<file path="src/rtl/if_fetch_stage.sv">
// rtl/if_fetch_stage.sv - MIPS IF stage: PC register, next-PC select, fetch fault, perf counters
//
// Owns the architectural PC of the 5-stage pipeline and presents {if_pc, if_instr}
// to the IF/ID register. Next-PC selection uses the branch/jump resolution made in ID,
// so the instruction behind a branch (its delay slot) is always fetched and never squashed.
//
// Parameters
//   RESET_PC   PC value loaded on reset
//   IM_BASE    lowest legal fetch address
//   IM_WORDS   instruction-memory depth in words
//
// Ports
//   clk            in   1   clock, rising edge
//   reset          in   1   synchronous, active-high; overrides stall and redirect
//   stall          in   1   hazard-unit stall; PC holds and redirect is ignored
//   npc_sel        in   2   00 seq, 01 cond branch, 10 j/jal, 11 jr/jalr
//   br_taken       in   1   branch comparator result, used only with npc_sel=01
//   id_pc          in   32  PC of the instruction in ID
//   id_instr       in   32  instruction in ID (imm16 = [15:0], imm26 = [25:0])
//   id_rs_val      in   32  forwarded rs value, jr/jalr target
//   im_addr        out  32  instruction-memory address (= if_pc)
//   im_rdata       in   32  instruction word, combinational read of im_addr
//   if_pc          out  32  PC of the instruction being fetched
//   if_instr       out  32  fetched instruction, nop when fetch_fault
//   fetch_fault    out  1   PC misaligned or outside instruction memory
//   cnt_fetch      out  32  cycles in which the PC advanced
//   cnt_stall      out  32  cycles with stall asserted
//   cnt_redirect   out  32  cycles in which a non-sequential target was loaded

module if_fetch_stage #(
    parameter logic [31:0] RESET_PC = 32'h0000_3000,
    parameter logic [31:0] IM_BASE  = 32'h0000_3000,
    parameter int          IM_WORDS = 4096
) (
    input  logic        clk,
    input  logic        reset,
    input  logic        stall,
    input  logic [1:0]  npc_sel,
    input  logic        br_taken,
    input  logic [31:0] id_pc,
    input  logic [31:0] id_instr,
    input  logic [31:0] id_rs_val,
    output logic [31:0] im_addr,
    input  logic [31:0] im_rdata,
    output logic [31:0] if_pc,
    output logic [31:0] if_instr,
    output logic        fetch_fault,
    output logic [31:0] cnt_fetch,
    output logic [31:0] cnt_stall,
    output logic [31:0] cnt_redirect
);

    localparam logic [1:0] SEL_SEQ    = 2'b00;
    localparam logic [1:0] SEL_BRANCH = 2'b01;
    localparam logic [1:0] SEL_JUMP   = 2'b10;
    localparam logic [1:0] SEL_JREG   = 2'b11;

    // Highest legal word address; computed in 33 bits so a memory ending at the
    // top of the address space cannot wrap the bound.
    localparam logic [32:0] IM_LAST = {1'b0, IM_BASE} + 33'(IM_WORDS) * 33'd4 - 33'd4;

    logic [31:0] pc_q;
    logic [31:0] pc_d;
    logic [31:0] cnt_fetch_q;
    logic [31:0] cnt_fetch_d;
    logic [31:0] cnt_stall_q;
    logic [31:0] cnt_stall_d;
    logic [31:0] cnt_redirect_q;
    logic [31:0] cnt_redirect_d;

    logic [31:0] pc_plus4;
    logic [31:0] id_pc_plus4;
    logic [31:0] br_offset;
    logic [31:0] br_target;
    logic [31:0] j_target;
    logic [31:0] npc;
    logic        redirect;

    // ------------------------------------------------------------------
    // Target arithmetic (all modulo 2^32)
    // ------------------------------------------------------------------
    assign pc_plus4    = pc_q + 32'd4;
    assign id_pc_plus4 = id_pc + 32'd4;
    assign br_offset   = {{14{id_instr[15]}}, id_instr[15:0], 2'b00};
    assign br_target   = id_pc_plus4 + br_offset;
    assign j_target    = {id_pc_plus4[31:28], id_instr[25:0], 2'b00};

    // An untaken conditional branch is plain sequential flow and is not a redirect.
    always_comb begin
        npc      = pc_plus4;
        redirect = 1'b0;
        case (npc_sel)
            SEL_SEQ: begin
                npc      = pc_plus4;
                redirect = 1'b0;
            end
            SEL_BRANCH: begin
                if (br_taken) begin
                    npc      = br_target;
                    redirect = 1'b1;
                end
            end
            SEL_JUMP: begin
                npc      = j_target;
                redirect = 1'b1;
            end
            SEL_JREG: begin
                // No alignment masking: a bad register target is loaded and
                // shows up as fetch_fault on the following cycle.
                npc      = id_rs_val;
                redirect = 1'b1;
            end
            default: begin
                npc      = pc_plus4;
                redirect = 1'b0;
            end
        endcase
    end

    // ------------------------------------------------------------------
    // Next-state for PC and counters; stall freezes the PC and discards the
    // redirect since ID re-presents the same control-flow instruction.
    // ------------------------------------------------------------------
    assign pc_d           = stall ? pc_q : npc;
    assign cnt_fetch_d    = stall ? cnt_fetch_q : cnt_fetch_q + 32'd1;
    assign cnt_stall_d    = stall ? cnt_stall_q + 32'd1 : cnt_stall_q;
    assign cnt_redirect_d = (!stall && redirect) ? cnt_redirect_q + 32'd1 : cnt_redirect_q;

    always_ff @(posedge clk) begin
        if (reset) begin
            pc_q           <= RESET_PC;
            cnt_fetch_q    <= 32'd0;
            cnt_stall_q    <= 32'd0;
            cnt_redirect_q <= 32'd0;
        end else begin
            pc_q           <= pc_d;
            cnt_fetch_q    <= cnt_fetch_d;
            cnt_stall_q    <= cnt_stall_d;
            cnt_redirect_q <= cnt_redirect_d;
        end
    end

    // ------------------------------------------------------------------
    // Fetch path: purely combinational from the PC register
    // ------------------------------------------------------------------
    logic misaligned;
    logic out_of_range;

    assign misaligned   = (pc_q[1:0] != 2'b00);
    assign out_of_range = (pc_q < IM_BASE) || ({1'b0, pc_q} > IM_LAST);

    assign fetch_fault  = misaligned || out_of_range;
    assign im_addr      = pc_q;
    assign if_pc        = pc_q;
    assign if_instr     = fetch_fault ? 32'h0000_0000 : im_rdata;

    assign cnt_fetch    = cnt_fetch_q;
    assign cnt_stall    = cnt_stall_q;
    assign cnt_redirect = cnt_redirect_q;

endmodule
</file>
<file path="config.mk">
export PLATFORM = asap7
export DESIGN_NAME = if_fetch_stage
export DESIGN_NICKNAME = d
export VERILOG_FILES = /design/src/rtl/if_fetch_stage.sv
export SDC_FILE = /design/constraint.sdc
export NUM_CORES = 1
export LEC_CHECK = 0
export BUFFER_PORTS_ARGS = -buffer_cell BUFx2_ASAP7_75t_R
export CAP_MARGIN = 30
export CORE_MARGIN = 1
export CORE_UTILIZATION = 25
export CORNER = TC
export DETAILED_ROUTE_END_ITERATION = 7
export PLACE_DENSITY = 0.49
export SLEW_MARGIN = 20
export SYNTH_ARGS = -nofsm -noshare
export SYNTH_HDL_FRONTEND = slang
export SYNTH_SLANG_ARGS = --single-unit
</file>
<file path="constraint.sdc">
# times in ps, capacitances in fF
create_clock -name clk -period 590 [get_ports clk]
set_clock_uncertainty 10 [all_clocks]
set_input_delay 88.5 -clock clk [delete_from_list [all_inputs] [get_ports clk]]
set_output_delay 88.5 -clock clk [all_outputs]
set_load 10 [all_outputs]
</file>
==> results.cfg, run 1 <==
[floorplan]
core_area_sq_um = 633
die_w_microns = 27.3
dieArea_sq_um = 743
ios = 327
fp-row-count = 93
initial_utilization_pct = 25.2
die_h_microns = 27.3

[clocking]
post_cts_resized = 0
clock_sinks = 128
tritoncts = built
clock_latency_ps = 79
htreeDepth = 4
clock_path_buffers = 2
cts_made_buffers = 17
post-cts-setup-buffers = 0
ctsHoldBuffers = 0
clk_pin_slew_ps = 13
root_buffer = BUFx8

[synth]
syn_nets = 1519
synthFlopType = DFFHQNx1
synth_seq_area_share_pct = 23.4
synthTopCellsByArea = DFFHQNx1 23%, XNOR2x2 12%, AND2x2 7.2%
yosys.area.top_type = DFFHQNx1
synth_cells = 1384
yosysUniqueCellTypes = 40
yosysWarnings = 1
yosys_register_bits = 128
yosys-top-cells-count = 168 x INVx1, 131 x AND2x2, 128 x DFFHQNx1
synth_most_common_cell = INVx1
avgSynthCellArea_sq_um = 0.115
syn_area_sq_um = 160
synth.top_cell.area_share_pct = 23.4
synthArstFlopShare_pct = 0

[sta]
fin_crit_ps = 560
holdWs_ps = 36.2
hold_viol_final = 0
setup_viol = 0
slew_headroom_pct = 28.4
maxSlewViolCount = 0
setup_tns_ps = 0
tightest_slew_ps = 229
grt_setup_unrepaired = no
fin_crit_sh_pct = 94.9
fmax_mhz = 1790

[detailed_routing]
drc = 0
via_per_inst = 7.03
firstDrtPassIters = 4
via_count = 13351
routed_wl_mm = 4.60
drt_iter0_markers = 268
ant_nets = 0
post_drt_wl_per_cell_microns = 2.42

[run]
drv_cap = 0

[critical_path]
endpoint_kind = output pin
crit_path_start_kind = flop
critPathLaunch = if_pc[12]
worstPathRequired_ps = 492
regToRegStartpoint = cnt_fetch[3]
critPathKind = reg2out
arrival_ps = 461
cp_max_fo = 33

[final_layout]
multi_input_area_sq_um = 107
drive_gt1_share_pct = 48.0
fillers = 3051
final-seq-area_sq_um = 37.3
diodes = 0
synthToLayoutAreaGrowth_pct = 21.0
fin_nets = 1787

[grt]
overflow = 0
grt_use_total_pct = 7.20
grt_pass1_vias = 12275
grt_max_degree = 94
grt_pass1_wl_mm = 6.74

[place]
gp_congestion = 0.587
dp_hpwl_mm = 3.79
portBuffers = 320

[power_and_ir_drop]
power_mw = 0.914
p_per_area_nw_per_um2 = 4730
worst_ir_drop_vdd_v = 0.00214
p_leak_nw = 181

[worst_hold_path]
hp-class = in2reg
hp-start = reset

[status]
status = complete, no violations
-- worst max-delay path, cell delays in order, from the launching register on --
cell and delay (ps):
DFFHQNx1 69, INVx1 34, AO21x1 24, AND4x1 36
AND5x1 123, AND2x2 49, BUFx2 39
-- per-stage QoR --
step	worst slack, ps	instance area (sq um)	cells	util [%]
2_1_floorplan	-35.3	160	1384	-
3_3_place_gp	-7.31	185	1866	29.3
3_5_place_dp	-7.57	185	1866	29.3
4_1_cts	24.9	193	1898	30.5
5_1_grt	10.5	193	1898	30.5
6_report	30.2	193	1898	30.5
-- sequential cells by signal (all words and copies together), names as in the netlist --
| signal | count |
|---|---|
| cnt_stall | 32 |
| cnt_redirect | 32 |
| cnt_fetch | 32 |
| if_pc | 32 |
-- cells in the final DEF (no fill, tap or decap), types with 25 or more instances in the layout --
cell type	n
AND2x2	131
AND3x1	94
AND4x1	25
AO21x1	105
BUFx2	322
BUFx3	41
DFFHQNx1	128
INVx1	167
NAND2x1	77
OA211x2	49
OA21x2	31
OAI21x1	45
OR2x2	36
OR3x1	65
XNOR2x2	116
-- cell type report --
type | instances | share of cell area [%]
multi-input combinational | 974 | 55.2
sequential | 128 | 19.3
timing repair buffer | 363 | 14.1
inverter | 168 | 3.82
clock buffer | 25 | 3.73
tap | 233 | 3.52
clock inverter | 7 | 0.355
-- kinds of logic (layout without fill, tap and decap cells) --
| kind of cell | Yosys count | after routing | share of synthesized area [%] |
|---|---|---|---|
| buf+inv | 282 | 563 | 9.84 |
| simple gates | 519 | 519 | 30.1 |
| flops | 128 | 128 | 23.4 |
| fa+ha+maj | 4 | 4 | 0.375 |
| compound gates | 315 | 315 | 22.6 |
| xor+xnor | 136 | 136 | 13.7 |
-- power breakdown --
group          internal, mW  switching, mW
logic                 0.105          0.136
clock network         0.265          0.133
registers             0.267        0.00807
-- per-layer routing --
layer	track usage, %	wire [microns]
M2	16.8	1880
M3	13.8	2080
M4	2.36	400
M5	2.31	231
M6	0	2
M7	0	0
-- path summary, 6_finish.rpt --
path                                        end  slack [ps]  depth (start not counted)
worst max-delay path                if_instr[9]          30                          6
worst min-delay path              cnt_fetch[17]          36                          2
worst max register to register    cnt_fetch[31]          35                         11
worst min register to register  cnt_redirect[2]          56                          2
Power figures use the tool's default switching activity.
==> run 2: changes to the inputs <==
--- a/config.mk
+++ b/config.mk
@@ -12,4 +12,5 @@
 export CORNER = TC
 export DETAILED_ROUTE_END_ITERATION = 7
+export GPL_TIMING_DRIVEN = 0
 export PLACE_DENSITY = 0.49
 export SLEW_MARGIN = 20
==> constraint.sdc (replaced) <==
# times in ps, capacitances in fF
create_clock -name clk -period 590 [get_ports clk]
set_clock_uncertainty 10 [all_clocks]
set_input_delay 147.5 -clock clk [delete_from_list [all_inputs] [get_ports clk]]
set_output_delay 147.5 -clock clk [all_outputs]
set_load 10 [all_outputs]
==> run 2 against run 1 <==
Global-route usage up 0.73 points. Sequential power about the same. Combinational power up 5%. Final area up 3.0%. Sequential cell count unchanged. Non-clock buffer count up 71. Critical endpoint is now cnt_fetch[31]. Largest cell class unchanged.
==> results.cfg, run 2 (synthesis gave the netlist of run 1 again) <==
[final_layout]
fin_nets = 1858
diodes = 0
synthToLayoutAreaGrowth_pct = 24.7
fillers = 3124
final_common_cell = BUFx2
final_cells = 1968
drive_gt1_share_pct = 50.3
mostFrequentLayoutCells = 400 x BUFx2, 168 x INVx1, 131 x AND2x2, 128 x DFFHQNx1, 116 x XNOR2x2

[floorplan]
ios = 327
dieArea_sq_um = 743
die_h_microns = 27.3
die_w_microns = 27.3
fp-row-count = 93
initial_utilization_pct = 25.2
core_area_sq_um = 633

[critical_path]
endpoint_kind = flop
cp_max_fo = 5
r2r_cells = 13
crit_path_start_kind = input port
arrival_ps = 643
worstPathRequired_ps = 646
critPathKind = in2reg

[sta]
worst_slack_ps = 3.64
slew_headroom_pct = 65.9
setup_viol = 0
hold_viol_final = 0
fin_crit_ps = 586
grt_setup_unrepaired = yes
maxSlewViolCount = 0
tightest_slew_ps = 109
fin_crit_sh_pct = 99.4
fmax_mhz = 1710

[clocking]
cts_made_buffers = 17
clock_path_buffers = 2
tritoncts = built
htreeDepth = 4
clk_pin_slew_ps = 13
ctsHoldBuffers = 0
clock_latency_ps = 80
root_buffer = BUFx8
clock_sinks = 128

[detailed_routing]
via_count = 13821
post_drt_wl_per_cell_microns = 2.58
routed_wl_mm = 5.08
drc = 0
firstDrtPassIters = 4
ant_nets = 0
drt_iter0_markers = 287
via_per_inst = 7.02

[grt]
overflow = 0
grt_use_total_pct = 7.93
grt_max_degree = 17
grt_pass1_wl_mm = 7.25
grt_pass1_vias = 12580

[power_and_ir_drop]
swShare_pct = 32.0
p_per_area_nw_per_um2 = 4530
internal_power_mw = 0.613
worst_ir_drop_vdd_v = 0.00209
power.switching_mw = 0.288
pwr-share-comb_pct = 28.2
clkPwrFrac_pct = 41.3
pwr-share-seq_pct = 30.5
p_leak_nw = 187

[place]
portBuffers = 300
gp_congestion = 0.589
pre_cts_ws_ps = -141
dp_hpwl_mm = 4.26
dp_cells = 1917

[worst_hold_path]
hold_path_depth = 2
hp-class = reg2reg

[status]
status = complete, no violations

[run]
drv_cap = 0
==> run 2: cell types whose count changed in the layout (fill, tap and decap cells not counted), moves of 2 or more <==
cell          change
AND4x1            -2
AND4x2            +2
BUFx12f           +4
BUFx2            +78
BUFx24            -2
BUFx3            -15
CKINVDCx6p67      +2
==> run 2: per-stage QoR <==
| step | hold WS [ps] | TNS (ps) | utilization [%] | total power [mW] | area, sq um |
|---|---|---|---|---|---|
| detailed placement | 58.0 | -1826 | 29.9 | 0.537 | 189 |
| global route | 58.8 | -8.30 | 31.4 | 0.927 | 199 |
| CTS | 55.9 | -6.15 | 31.3 | 0.909 | 198 |
| global placement | 57.8 | -1736 | 29.9 | 0.536 | 189 |
| finish | 56.0 | 0 | 31.4 | 0.902 | 199 |
| floorplan | 55.8 | -697 | - | 0.481 | 161 |
==> run 2: power by group through the flow <==
stage / registers [mW] / logic, mW / clock network [mW]
after floorplan: 0.280 / 0.201 / 0
after detailed placement: 0.282 / 0.255 / 0
after global placement: 0.282 / 0.254 / 0
after global routing: 0.275 / 0.264 / 0.388
final: 0.275 / 0.254 / 0.373
after CTS: 0.275 / 0.255 / 0.379
==> run 2: cell type report <==
cell class                      count  area, sq um  share of cell area (%)
Clock buffer                       20         6.15                    3.09
Inverter                          168         7.35                    3.69
Buffer                            114         9.42                    4.73
Tap cell                          233         6.79                    3.41
Clock inverter                     11         1.57                   0.791
Timing Repair Buffer              320         23.6                    11.9
Sequential cell                   128         37.3                    18.8
Multi-Input combinational cell    974          107                    53.6
==> run 2: worst paths after layout <==
path / from / slack, ps / end
max: stall / 4 / cnt_fetch[31]
min: cnt_fetch[11] / 56 / cnt_fetch[12]
max reg2reg: if_pc[2] / 13 / if_pc[29]
min reg2reg: cnt_fetch[11] / 56 / cnt_fetch[12]
==> run 2: worst max-delay path, cell delays in order <==
cell and delay, ps:
BUFx12f 14, OR5x1 57, OR5x1 56, OR5x1 48
OR4x1 53, OR4x1 48, OR4x1 49, OR3x1 43
OR3x1 40, OR3x1 39, XNOR2x1 23, AND2x2 21
==> run 2: what timing repair did <==
item,in CTS,in global routing
setup endpoints to repair,12,4
setup buffers,10,10
gates resized for setup,0,0
pin swaps,12,7
==> run 2: metal layers <==
layer	up-vias	wire length (microns)	part of all wire, %	GRT usage, %
M5	2	284	5.6	2.76
M1	5404	-	-	-
M3	760	2370	47	15.9
M4	244	401	7.9	2.33
M2	7411	2030	40	17.7
M7	-	0	0	0
M6	0	0	0	0
